`config.mk`:
```
export PLATFORM = ihp-sg13g2
export DESIGN_NAME = week_5_settle_timer
export DESIGN_NICKNAME = d
export VERILOG_FILES = /design/src/rtl/week_5_pkg.sv /design/src/rtl/week_5_settle_timer.sv
export SDC_FILE = /design/constraint.sdc
export NUM_CORES = 1
export LEC_CHECK = 0
export ABC_AREA = 0
export ABC_CLOCK_PERIOD_IN_PS = 2200
export BUFFER_PORTS_ARGS = -buffer_cell sg13g2_buf_1
export CORE_AREA = 30 30 93 96
export DETAILED_ROUTE_END_ITERATION = 12
export DIE_AREA = 0 0 123 126
export PLACE_DENSITY = 0.33
export SLEW_MARGIN = 25
export SYNTH_ARGS = -nofsm -noshare
export SYNTH_HDL_FRONTEND = slang
export SYNTH_SLANG_ARGS = --single-unit
```
`constraint.sdc`:
```
create_clock -name clk -period 2.2 [get_ports clk]
set_clock_uncertainty 0.05 [all_clocks]
set_input_delay 0.11 -clock clk [delete_from_list [all_inputs] [get_ports clk]]
set_output_delay 0.11 -clock clk [all_outputs]
set_load 0.02 [all_outputs]
```
`src/rtl/week_5_pkg.sv`:
```
// rtl/week_5_pkg.sv - shared state encoding and constants for the gate checker
// Purpose: FSM state type, vector count and counter widths used by all
// gate-checker files. No ports.
package week_5_pkg;

   typedef enum logic [2:0] {
      IDLE,
      APPLY,
      SETTLE,
      CHECK,
      DONE
   } state_t;

   localparam int NUM_VECTORS = 4;
   localparam int SETTLE_W    = 4;   // holds SETTLE_CYCLES 0..15
   localparam int COUNT_W     = 3;   // holds 0..NUM_VECTORS

endpackage

```
`src/rtl/week_5_settle_timer.sv`:
```
// rtl/week_5_settle_timer.sv - loadable down-counter timing the per-vector settle window
// Ports:
//   clk, rst : clock, synchronous active-high reset
//   load     : load counter with value (has priority over dec)
//   value    : load value
//   dec      : decrement by one, saturating at zero
//   zero     : counter currently holds zero
module week_5_settle_timer
   import week_5_pkg::*;
(
   input  logic                clk,
   input  logic                rst,
   input  logic                load,
   input  logic [SETTLE_W-1:0] value,
   input  logic                dec,
   output logic                zero
);

   logic [SETTLE_W-1:0] cnt;

   always_ff @(posedge clk) begin
      if (rst) begin
         cnt <= '0;
      end else if (load) begin
         cnt <= value;
      end else if (dec && (cnt != '0)) begin
         cnt <= cnt - 1'b1;
      end
   end

   assign zero = (cnt == '0);

endmodule

```
# Word-level counts from Yosys, hierarchy flattened
# Cells that the tools add are included.
dict set report word_totals {
  ff_bits 4
  elab_cells 8
  output_inout_bits 1
}
dict set report op_classes {
  n_reduce_logical 4
  n_addsub 1
  n_mux 2
}
# operator n
set ops {}
lappend ops {{4-bit two-way mux} 2}
lappend ops {{4-bit logical NOT} 1}
lappend ops {{4-bit nonzero test} 1}
lappend ops {{4-bit by 1-bit subtractor with 4-bit output (second input constant)} 1}
lappend ops {{2-bit nonzero test} 1}
lappend ops {{1-bit logical AND} 1}

# Depth between registers and ports, before layout
# Gate-level depths: netlist of run 1.
dict set report depth {
  ltp_word 4
  ltp_mapped 3
}

# Worst setup path before layout of run 1
# OpenSTA, ideal clock, no wires.
dict set report synth_timing {
  kind {register to register}
  from {reg cnt[1]}
  to {reg cnt[1]}
  arrival_time_ns 0.667
  stages_incl_launch_ff 4
  setup_time_ns 0.131
  path_slack_ns 1.353
  cell_sequence {dfrbpq_1 nor4_2 or3_1 a221oi_1}
}
dict set report synth_between {
  elab_chain_len 3
  word_cells_on_any_way 6
  cone_classes {add/sub: 1; mux: 2; reduce/logical: 3}
}
# element line
set synth_lines {}
lappend synth_lines {{start: declaration} week_5_settle_timer.sv:19} ;# logic [SETTLE_W-1:0] cnt;
lappend synth_lines {{start signal: assignment} week_5_settle_timer.sv:25} ;# cnt <= value;
lappend synth_lines {{start signal: assignment} week_5_settle_timer.sv:27} ;# cnt <= cnt - 1'b1;
lappend synth_lines {{4-bit by 1-bit subtractor with 4-bit output / 4-bit nonzero test (equally long branches)} {week_5_settle_timer.sv:27, week_5_settle_timer.sv:26}}
lappend synth_lines {{4-bit two-way mux / 1-bit logical AND (equally long branches)} week_5_settle_timer.sv:26} ;# end else if (dec && (cnt != '0)) begin
lappend synth_lines {{4-bit two-way mux / 2-bit nonzero test (equally long branches)} n/a}
# Parallel ways exist; a longest one is shown, timed or not. The select of a mux whose other input is x is not followed.
# A chain may end at the register's enable or synchronous reset.

# Worst setup path in the final report of run 1
dict set report layout_timing {
  from {reg cnt[1]}
  to {out zero}
}
dict set report layout_between {
  elab_chain_len 1
}
# element line
set layout_lines {}
lappend layout_lines {{4-bit logical NOT} week_5_settle_timer.sv:31} ;# assign zero = (cnt == '0);
lappend layout_lines {{end: declaration} week_5_settle_timer.sv:16} ;# output logic zero
# Every way passes these cells.

==> results.toml, run 1 <==
[clock_tree]
clk_pin_slew_ns = 0.03
cts_post_setup_buffers_inserted = 0
cts_tree = "done"
ctsResizeCount = 0
clk_latency_ns = 0.13
clock-root-buffer = "buf_2"
cts_sinks = 4
clock_path_buffers = 2
cts_made_buffers = 3
cts_max_level = 1
holdBufCountCts = 0

[worst_setup_path]
r2r-end = "cnt[1]$_SDFFE_PP0P_"
path_max_fanout = 6
r2r_start = "cnt[1]$_SDFFE_PP0P_"
cp_num_buf_inv = 1
critical_path.cell_chain = "nor4_2 > buf_1"
endpoint_kind = "output pin"
path_depth = 2
cp_slowest_cell = "dfrbpq_1"
cp.arrival_ns = 0.72
critical_path_class = "reg2out"
reg2reg_slack_ns = 1.41
critPathMaxStageDelay_ns = 0.23
crit_family = "flip-flops"
r2r_cells = 3
start_kind = "flip-flop"
required_ns = 2.04

[route]
routed_wl_mm = 1.078
drt_drc_violations_left = 0
firstDrtPassIters = 2
wl_per_cell_um = 24.50
vias = 232
ant_nets = 0
drtIter0Drc = 8
vias_per_cell = 5.273
top_layer = "Metal3"
wl_metal2_um = 607
wl_metal3_um = 471
wl_metal4_um = 0

[timing]
max_freq_ghz = 1.134
drv_fanout = 0
hold_slack_ns = 0.09959
rsz0062_at_grt = "false"
maxSlewHeadroom_pct = 93.61
setup_tns_ns = 0
hold_viol_final = 0
drv_slew = 0
setup_slack_ns = 1.318
finalCritPeriodShare_pct = 40.10
layout_min_cycle_time_ns = 0.8822
tightest_slew_ns = 0.1603
setup_violations = 0

[worst_hold_path]
hold_path_class = "in2reg"
min-delay-start = "value[3]"
whs_path_depth = 3
hold_end = "cnt[3]$_SDFFE_PP0P_"

[layout]
top_register = "cnt"
drive_gt1_share_pct = 11.36
reg_top3 = "cnt: 4 flops"
diodes = 0
largest_register_ffs = 4
nets = 54
areaGrowthSynthToFinish_pct = 25.61

[run_status]
status = "finished clean"

[logic_synthesis]
syn-cell-area_sq_um = 446.3
syn_avg_cell_area_sq_um = 15.39
yosys_warnings = 1
seq_area_frac_synth_pct = 43.90
yosys.cell_types.count = 15
yosys_register_bits = 4
syn_inst = 29

[power_and_ir_drop]
power-per-cell-area_nw_per_um2 = 312.4
total_leakage_power_nw = 215.1
vdd_drop_max_uv = 1387

[floorplan]
io_pins = 9
coreArea_sq_um = 4010
start_util_pct = 11.13
tapCellCount = 0
rows = 17
die_w_um = 123
die-area_sq_um = 15500
fp.dieH_um = 126

[grt]
grt_pass1_vias = 246
grt-ovfl-total = 0
antenna_found_initial = 0
grt_pass1_wl_mm = 1.670
track_usage_pct = 1.134
grt_max_degree = 9

[placement]
gp_congestion = 0.4886
dp_hpwl_um = 879.9
place_ws_ns = 1.408
numPortBuffers = 8

[job]
max-cap-violations = 0
[cell families (layout without fill, tap and decap cells)]
logic type	after synthesis	count (layout)	synth area share, %
AO/OA/AOI/OAI	6	6	14.63
other	1	4	1.626
flip-flops	4	4	43.90
buffers and inverters	4	16	4.878
AND/OR/NAND/NOR	14	14	34.96
[where the power goes]
group          switching (mW)  internal [mW]  total [mW]
combinational          0.0117         0.0115      0.0232
sequential            0.00372          0.104       0.108
clock                  0.0171         0.0265      0.0438
total                  0.0325          0.142       0.175
[worst register-to-register path, stage by stage, from the launching register on]
cell	delay [ns]
dfrbpq_1	0.23
nor4_2	0.20
or3_1	0.13
a221oi_1	0.05
[layer usage]
| layer | track usage (%) | vias to the layer above |
|---|---|---|
| Metal4 | 0 | 0 |
| Metal1 | - | 131 |
| Metal2 | 2.749 | 101 |
| Metal3 | 1.891 | 0 |
| Metal5 | 0 | - |
[metrics by stage]
stage          area [sq um]  total power, mW  instances  util, %
6_report              560.7           0.1751         44    13.98
5_1_grt               560.7           0.1861         44    13.98
4_1_cts               560.7           0.1781         44    13.98
2_1_floorplan         468.1           0.1229         32        -
3_3_place_gp          533.4           0.1326         41    13.30
3_5_place_dp          533.4           0.1324         41    13.30
[Yosys cell counts, drive strengths merged]
library cell	n	area [sq um]
o21ai	1	9.072
or3	1	12.70
nand3b	1	12.70
inv	4	21.77
or2	1	9.072
nor3	1	9.072
nor2b	4	36.29
a21oi	3	27.22
nor4	3	43.55
dfrbpq	4	196.0
tiehi	1	7.258
a221oi	2	29.03
nand2b	3	32.66
[layout make-up]
type / instances / area [sq um]
clock buffer: 3 / 27.22
fill: 304 / 3449
inverter: 4 / 21.77
multi-input combinational: 20 / 221.4
sequential: 4 / 196.0
tie: 4 / 29.03
timing repair buffer: 9 / 65.32
[worst max-delay path by stage]
| stage | start | end | slack [ns] |
|---|---|---|---|
| 6_report | cnt[1]$_SDFFE_PP0P_ | zero | 1.32 |
| 5_1_grt | cnt[1]$_SDFFE_PP0P_ | zero | 1.24 |
| 4_1_cts | cnt[1]$_SDFFE_PP0P_ | zero | 1.30 |
| 3_5_place_dp | load | cnt[2]$_SDFFE_PP0P_ | 1.41 |
| 3_3_place_gp | load | cnt[2]$_SDFFE_PP0P_ | 1.40 |
| 2_1_floorplan | cnt[1]$_SDFFE_PP0P_ | cnt[1]$_SDFFE_PP0P_ | 1.35 |
[cells in the final DEF (no fill, tap or decap)]
cell      count
buf_1         9
nor2b_1       4
inv_1         4
dfrbpq_1      4
tiehi         4
a21oi_1       3
buf_2         3
nand2b_1      2
nor4_1        2
a221oi_1      2
nor4_2        1
nand2b_2      1
nor3_1        1
nand3b_1      1
o21ai_1       1
or2_1         1
or3_1         1
Power figures use the tool's default switching activity.
==> run 2, diff against run 1 <==
- ABC_CLOCK_PERIOD_IN_PS: 2200 -> 900
- clock period: 2.2 -> 0.9 ns (I/O delays scaled with it)
==> run 2 against run 1 <==
- die area is the same
- first-iteration DRC count stayed put
- global-route usage about the same
- wire length is 4.1% lower
- non-clock buffer count is the same
- total power up 140%
- worst hold slack got worse by 0.066 ns
- combinational power rose by 150%
- clock power is 140% higher
- utilization is essentially flat
- sequential share of layout area decreased by 0.11 points
- critical path type unchanged
- highest routed layer unchanged
==> results.toml, run 2 (synthesis results as in run 1) <==
[grt]
grt_pass1_vias = 262
grt-ovfl-total = 0
track_usage_pct = 1.115
antenna_found_initial = 0
grt_max_degree = 8
grt_pass1_wl_mm = 1.692

[clock_tree]
cts_sinks = 4
cts_max_level = 1
clk_pin_slew_ns = 0.03
cts_made_buffers = 3
cts_post_setup_buffers_inserted = 0
clock_path_buffers = 2
clock-root-buffer = "buf_2"
clk_latency_ns = 0.13
cts_tree = "done"

[floorplan]
die-area_sq_um = 15500
coreArea_sq_um = 4010
tapCellCount = 0
fp.dieH_um = 126
io_pins = 9
rows = 17
die_w_um = 123
start_util_pct = 11.13

[worst_setup_path]
required_ns = 0.81
start_kind = "flip-flop"
crit_start = "cnt[1]$_SDFFE_PP0P_"
cp_slowest_cell = "dfrbpq_1"
r2r_start = "cnt[1]$_SDFFE_PP0P_"
cp_num_buf_inv = 1
path_max_fanout = 6
cp.arrival_ns = 0.69
critical_path_class = "reg2out"
endpoint_kind = "output pin"
critPathMaxStageDelay_ns = 0.22
critical_path.cell_chain = "nor4_2 > buf_2"
crit_family = "flip-flops"

[timing]
layout_min_cycle_time_ns = 0.7888
max_freq_ghz = 1.268
drv_slew = 0
drv_fanout = 0
rsz0062_at_grt = "false"
setup_tns_ns = 0
tightest_slew_ns = 0.1558
setup_violations = 0
hold_viol_final = 0
maxSlewHeadroom_pct = 93.79
finalCritPeriodShare_pct = 87.65

[layout]
fin_area_sq_um = 562.5
fillers = 306
reg_top3 = "cnt: 4 flops"
top_register = "cnt"
drive_gt1_share_pct = 13.64
diodes = 0
largest_register_ffs = 4
nets = 54
final_common_cell = "buf_1"
areaGrowthSynthToFinish_pct = 26.02
multi_input_area_sq_um = 221.4
regArea_sq_um = 196.0

[route]
ant_nets = 0
wl_per_cell_um = 23.50
vias = 215
firstDrtPassIters = 4
drtIter0Drc = 8
vias_per_cell = 4.886
routed_wl_mm = 1.034
drt_drc_violations_left = 0

[power_and_ir_drop]
power-per-cell-area_nw_per_um2 = 761.4
vdd_drop_max_uv = 2206
total_leakage_power_nw = 214.8
power_mw = 0.4282

[placement]
place_area_sq_um = 533.4
gp_congestion = 0.4892
dp_hpwl_um = 913.8
numPortBuffers = 8

[worst_hold_path]
hold_path_class = "in2reg"
min-delay-start = "value[3]"

[job]
max-cap-violations = 0

[run_status]
status = "finished clean"
==> run 2: worst paths after layout <==
| check | endpoint | slack [ns] | cells after the start |
|---|---|---|---|
| setup / recovery | zero | 0.11 | 2 |
| setup reg to reg | cnt[1]$_SDFFE_PP0P_ | 0.13 | 3 |
| hold reg to reg | cnt[0]$_SDFFE_PP0P_ | 0.33 | 2 |
| hold / removal | cnt[3]$_SDFFE_PP0P_ | 0.03 | 3 |
==> run 2: metrics by stage <==
stage	hold WS (ns)	utilization [%]	setup slack, ns	cells
2_1_floorplan	0.05075	-	0.05252	32
3_3_place_gp	0.1754	13.30	0.1229	41
3_5_place_dp	0.1776	13.30	0.1210	41
4_1_cts	0.03318	13.98	0.06492	44
5_1_grt	0.03306	14.03	0.008680	44
6_report	0.03403	14.03	0.1112	44
==> run 2: cell type report <==
type | instances | area share [%]
clock buffers | 3 | 4.839
multi-input cells | 20 | 39.35
repair buffers | 9 | 11.94
tie cells | 4 | 5.161
flip-flops and latches | 4 | 34.84
inverters | 4 | 3.871
==> run 2: repair_timing <==
action,CTS,global route
resized for setup,0,1
setup endpoints to repair,0,1
hold buffers,0,0
==> run 2: worst reg2reg max path, delay by kind of cell, from the launching register on <==
kind	cells	stage delay (ns)
simple gates	2	0.32
flops	1	0.22
compound gates	1	0.05
==> run 2: routing by layer <==
metal | track usage [%] | vias up | wire length [um]
Metal5 | 0 | - | 0
Metal4 | 0 | 0 | 0
Metal3 | 1.959 | 0 | 426
Metal2 | 2.569 | 83 | 608
Metal1 | - | 132 | -
==> run 2: power by group <==
| group | internal [mW] | total [mW] | switching, mW |
|---|---|---|---|
| Clock | 0.0649 | 0.107 | 0.0419 |
| Sequential | 0.255 | 0.264 | 0.00912 |
| Combinational | 0.0293 | 0.0569 | 0.0276 |
==> run 3, diff against run 2 <==
- ABC_CLOCK_PERIOD_IN_PS: 900 -> 800
- clock period: 0.9 -> 0.8 ns (I/O delays scaled with it)
==> run 3 against run 2 <==
- total power up 20%
- setup slack worse by 0.081 ns
- utilization up 0.54 points
- die area unchanged
- final cell count up 4.5%
==> results.toml, run 3 (synthesis results as in run 1) <==
[run_status]
status = "finished clean"

[timing]
setup_tns_ns = 0
rsz0062_at_grt = "true"
finalCritPeriodShare_pct = 96.22
hold_viol_final = 0
tightest_slew_ns = 0.1583
setup_violations = 0
layout_min_cycle_time_ns = 0.7697
max_freq_ghz = 1.299
maxSlewHeadroom_pct = 93.69
drv_slew = 0
drv_fanout = 0

[route]
ant_nets = 0
vias_per_cell = 5.109
vias = 235
drt_drc_violations_left = 0
drtIter0Drc = 16
routed_wl_mm = 1.109
wl_per_cell_um = 24.11
firstDrtPassIters = 3

[grt]
track_usage_pct = 1.057
metal2_usage_pct = 2.779
grtUsagemetal4_pct = 0
metal3_usage_pct = 1.598
grt_pass1_wl_mm = 1.663
busiest_layer = "Metal2"
grt_pass1_vias = 244
antenna_found_initial = 0
grt_max_degree = 8
grt-ovfl-total = 0

[layout]
final_common_cell = "buf_1"
drive_gt1_share_pct = 21.74
fillers = 312
largest_register_ffs = 4
stdcell_count = 46
diodes = 0
regArea_sq_um = 203.2
reg_top3 = "cnt: 4 flops"
nets = 55
areaGrowthSynthToFinish_pct = 30.89
top_register = "cnt"
post-route-util_pct = 14.57
multi_input_area_sq_um = 221.4

[floorplan]
io_pins = 9
die_w_um = 123
tapCellCount = 0
start_util_pct = 11.13
rows = 17
fp.dieH_um = 126
die-area_sq_um = 15500
coreArea_sq_um = 4010

[worst_setup_path]
r2r-end = "cnt[1]$_SDFFE_PP0P_"
cp.arrival_ns = 0.73
r2r_cells = 3
path_max_fanout = 4
required_ns = 0.76
r2r_start = "cnt[0]$_SDFFE_PP0P_"
critical_path_class = "reg2reg"
endpoint_kind = "flip-flop"
start_kind = "flip-flop"
reg2reg_slack_ns = 0.03

[power_and_ir_drop]
power-per-cell-area_nw_per_um2 = 877.8
power_frac_clock_pct = 28.2
vdd_drop_max_uv = 3650
intPower_mw = 0.4127
power_mw = 0.5129
sw_frac_of_total_pct = 19.49
switching_power_mw = 0.09994
total_leakage_power_nw = 212.5
pwr-share-comb_pct = 13.2
p_seq_share_pct = 58.6

[clock_tree]
cts_tree = "done"
clk_pin_slew_ns = 0.04
cts_made_buffers = 3
clock-root-buffer = "buf_2"
clock_path_buffers = 2
cts_max_level = 1
cts_sinks = 4
clk_latency_ns = 0.14
holdBufCountCts = 0

[placement]
dp_hpwl_um = 939.8
gp_congestion = 0.4895
numPortBuffers = 8
dpl.cell_count = 41

[worst_hold_path]
whs_path_depth = 3
hold_path_class = "in2reg"
min-delay-start = "value[3]"
hold_end = "cnt[3]$_SDFFE_PP0P_"

[job]
max-cap-violations = 0
==> run 3: cell count changes in the layout (fill, tap and decap cells not counted), sizes merged <==
| cell | delta |
|---|---|
| buf | +2 |
==> run 3: power by group through the flow <==
stage                     combinational, mW  sequential, mW  clock (mW)
after floorplan                      0.0408           0.298           0
after global placement               0.0658           0.302           0
after detailed placement             0.0653           0.301           0
after CTS                            0.0669           0.298       0.151
after global routing                 0.0773           0.302       0.163
final                                0.0674           0.301       0.145
==> run 3: how the worst max path moves through the flow <==
stage                     cells past startpoint             endpoint  slack (ns)                start
after global placement                        3  cnt[0]$_SDFFE_PP0P_        0.04  cnt[3]$_SDFFE_PP0P_
after CTS                                     2                 zero       0.008  cnt[3]$_SDFFE_PP0P_
after detailed placement                      3  cnt[1]$_SDFFE_PP0P_        0.03  cnt[0]$_SDFFE_PP0P_
after global routing                          2                 zero      -0.009  cnt[2]$_SDFFE_PP0P_
after floorplan                               3  cnt[1]$_SDFFE_PP0P_      -0.009  cnt[0]$_SDFFE_PP0P_
final                                         3  cnt[1]$_SDFFE_PP0P_        0.03  cnt[0]$_SDFFE_PP0P_
==> run 3: layout make-up <==
class	instances	area share, %
inverter	4	3.727
multi-input combinational	20	37.89
sequential	4	34.78
clock buffer	4	5.901
timing repair buffer	10	12.73
tie	4	4.969
==> run 3: metal layers <==
layer | vias to the layer above | wire length [um]
Metal5 | - | 0
Metal4 | 0 | 14
Metal3 | 6 | 494
Metal2 | 95 | 600
Metal1 | 134 | -
==> run 3: stage by stage <==
step           instance area, sq um  hold slack, ns  setup WS [ns]
6_report                      584.2         0.01523        0.03026
4_1_cts                       571.5         0.01491       0.007982
3_5_place_dp                  535.2          0.1604        0.03450
5_1_grt                       584.2         0.03174      -0.009466
2_1_floorplan                 469.9         0.04573      -0.009351
3_3_place_gp                  535.2          0.1591        0.04114
==> run 3: repair_timing <==
item	in CTS	in global routing
setup buffers	0	1
endpoints found under the setup margin	1	3
pin swaps	0	1
gates resized for setup	1	3
endpoints found under the hold margin	0	0
==> run 3: worst max-delay path, cell delays in order, from the launching register on <==
cell	delay, ns
dfrbpq_2	0.19
nand2b_2	0.13
or3_1	0.15
a221oi_1	0.11
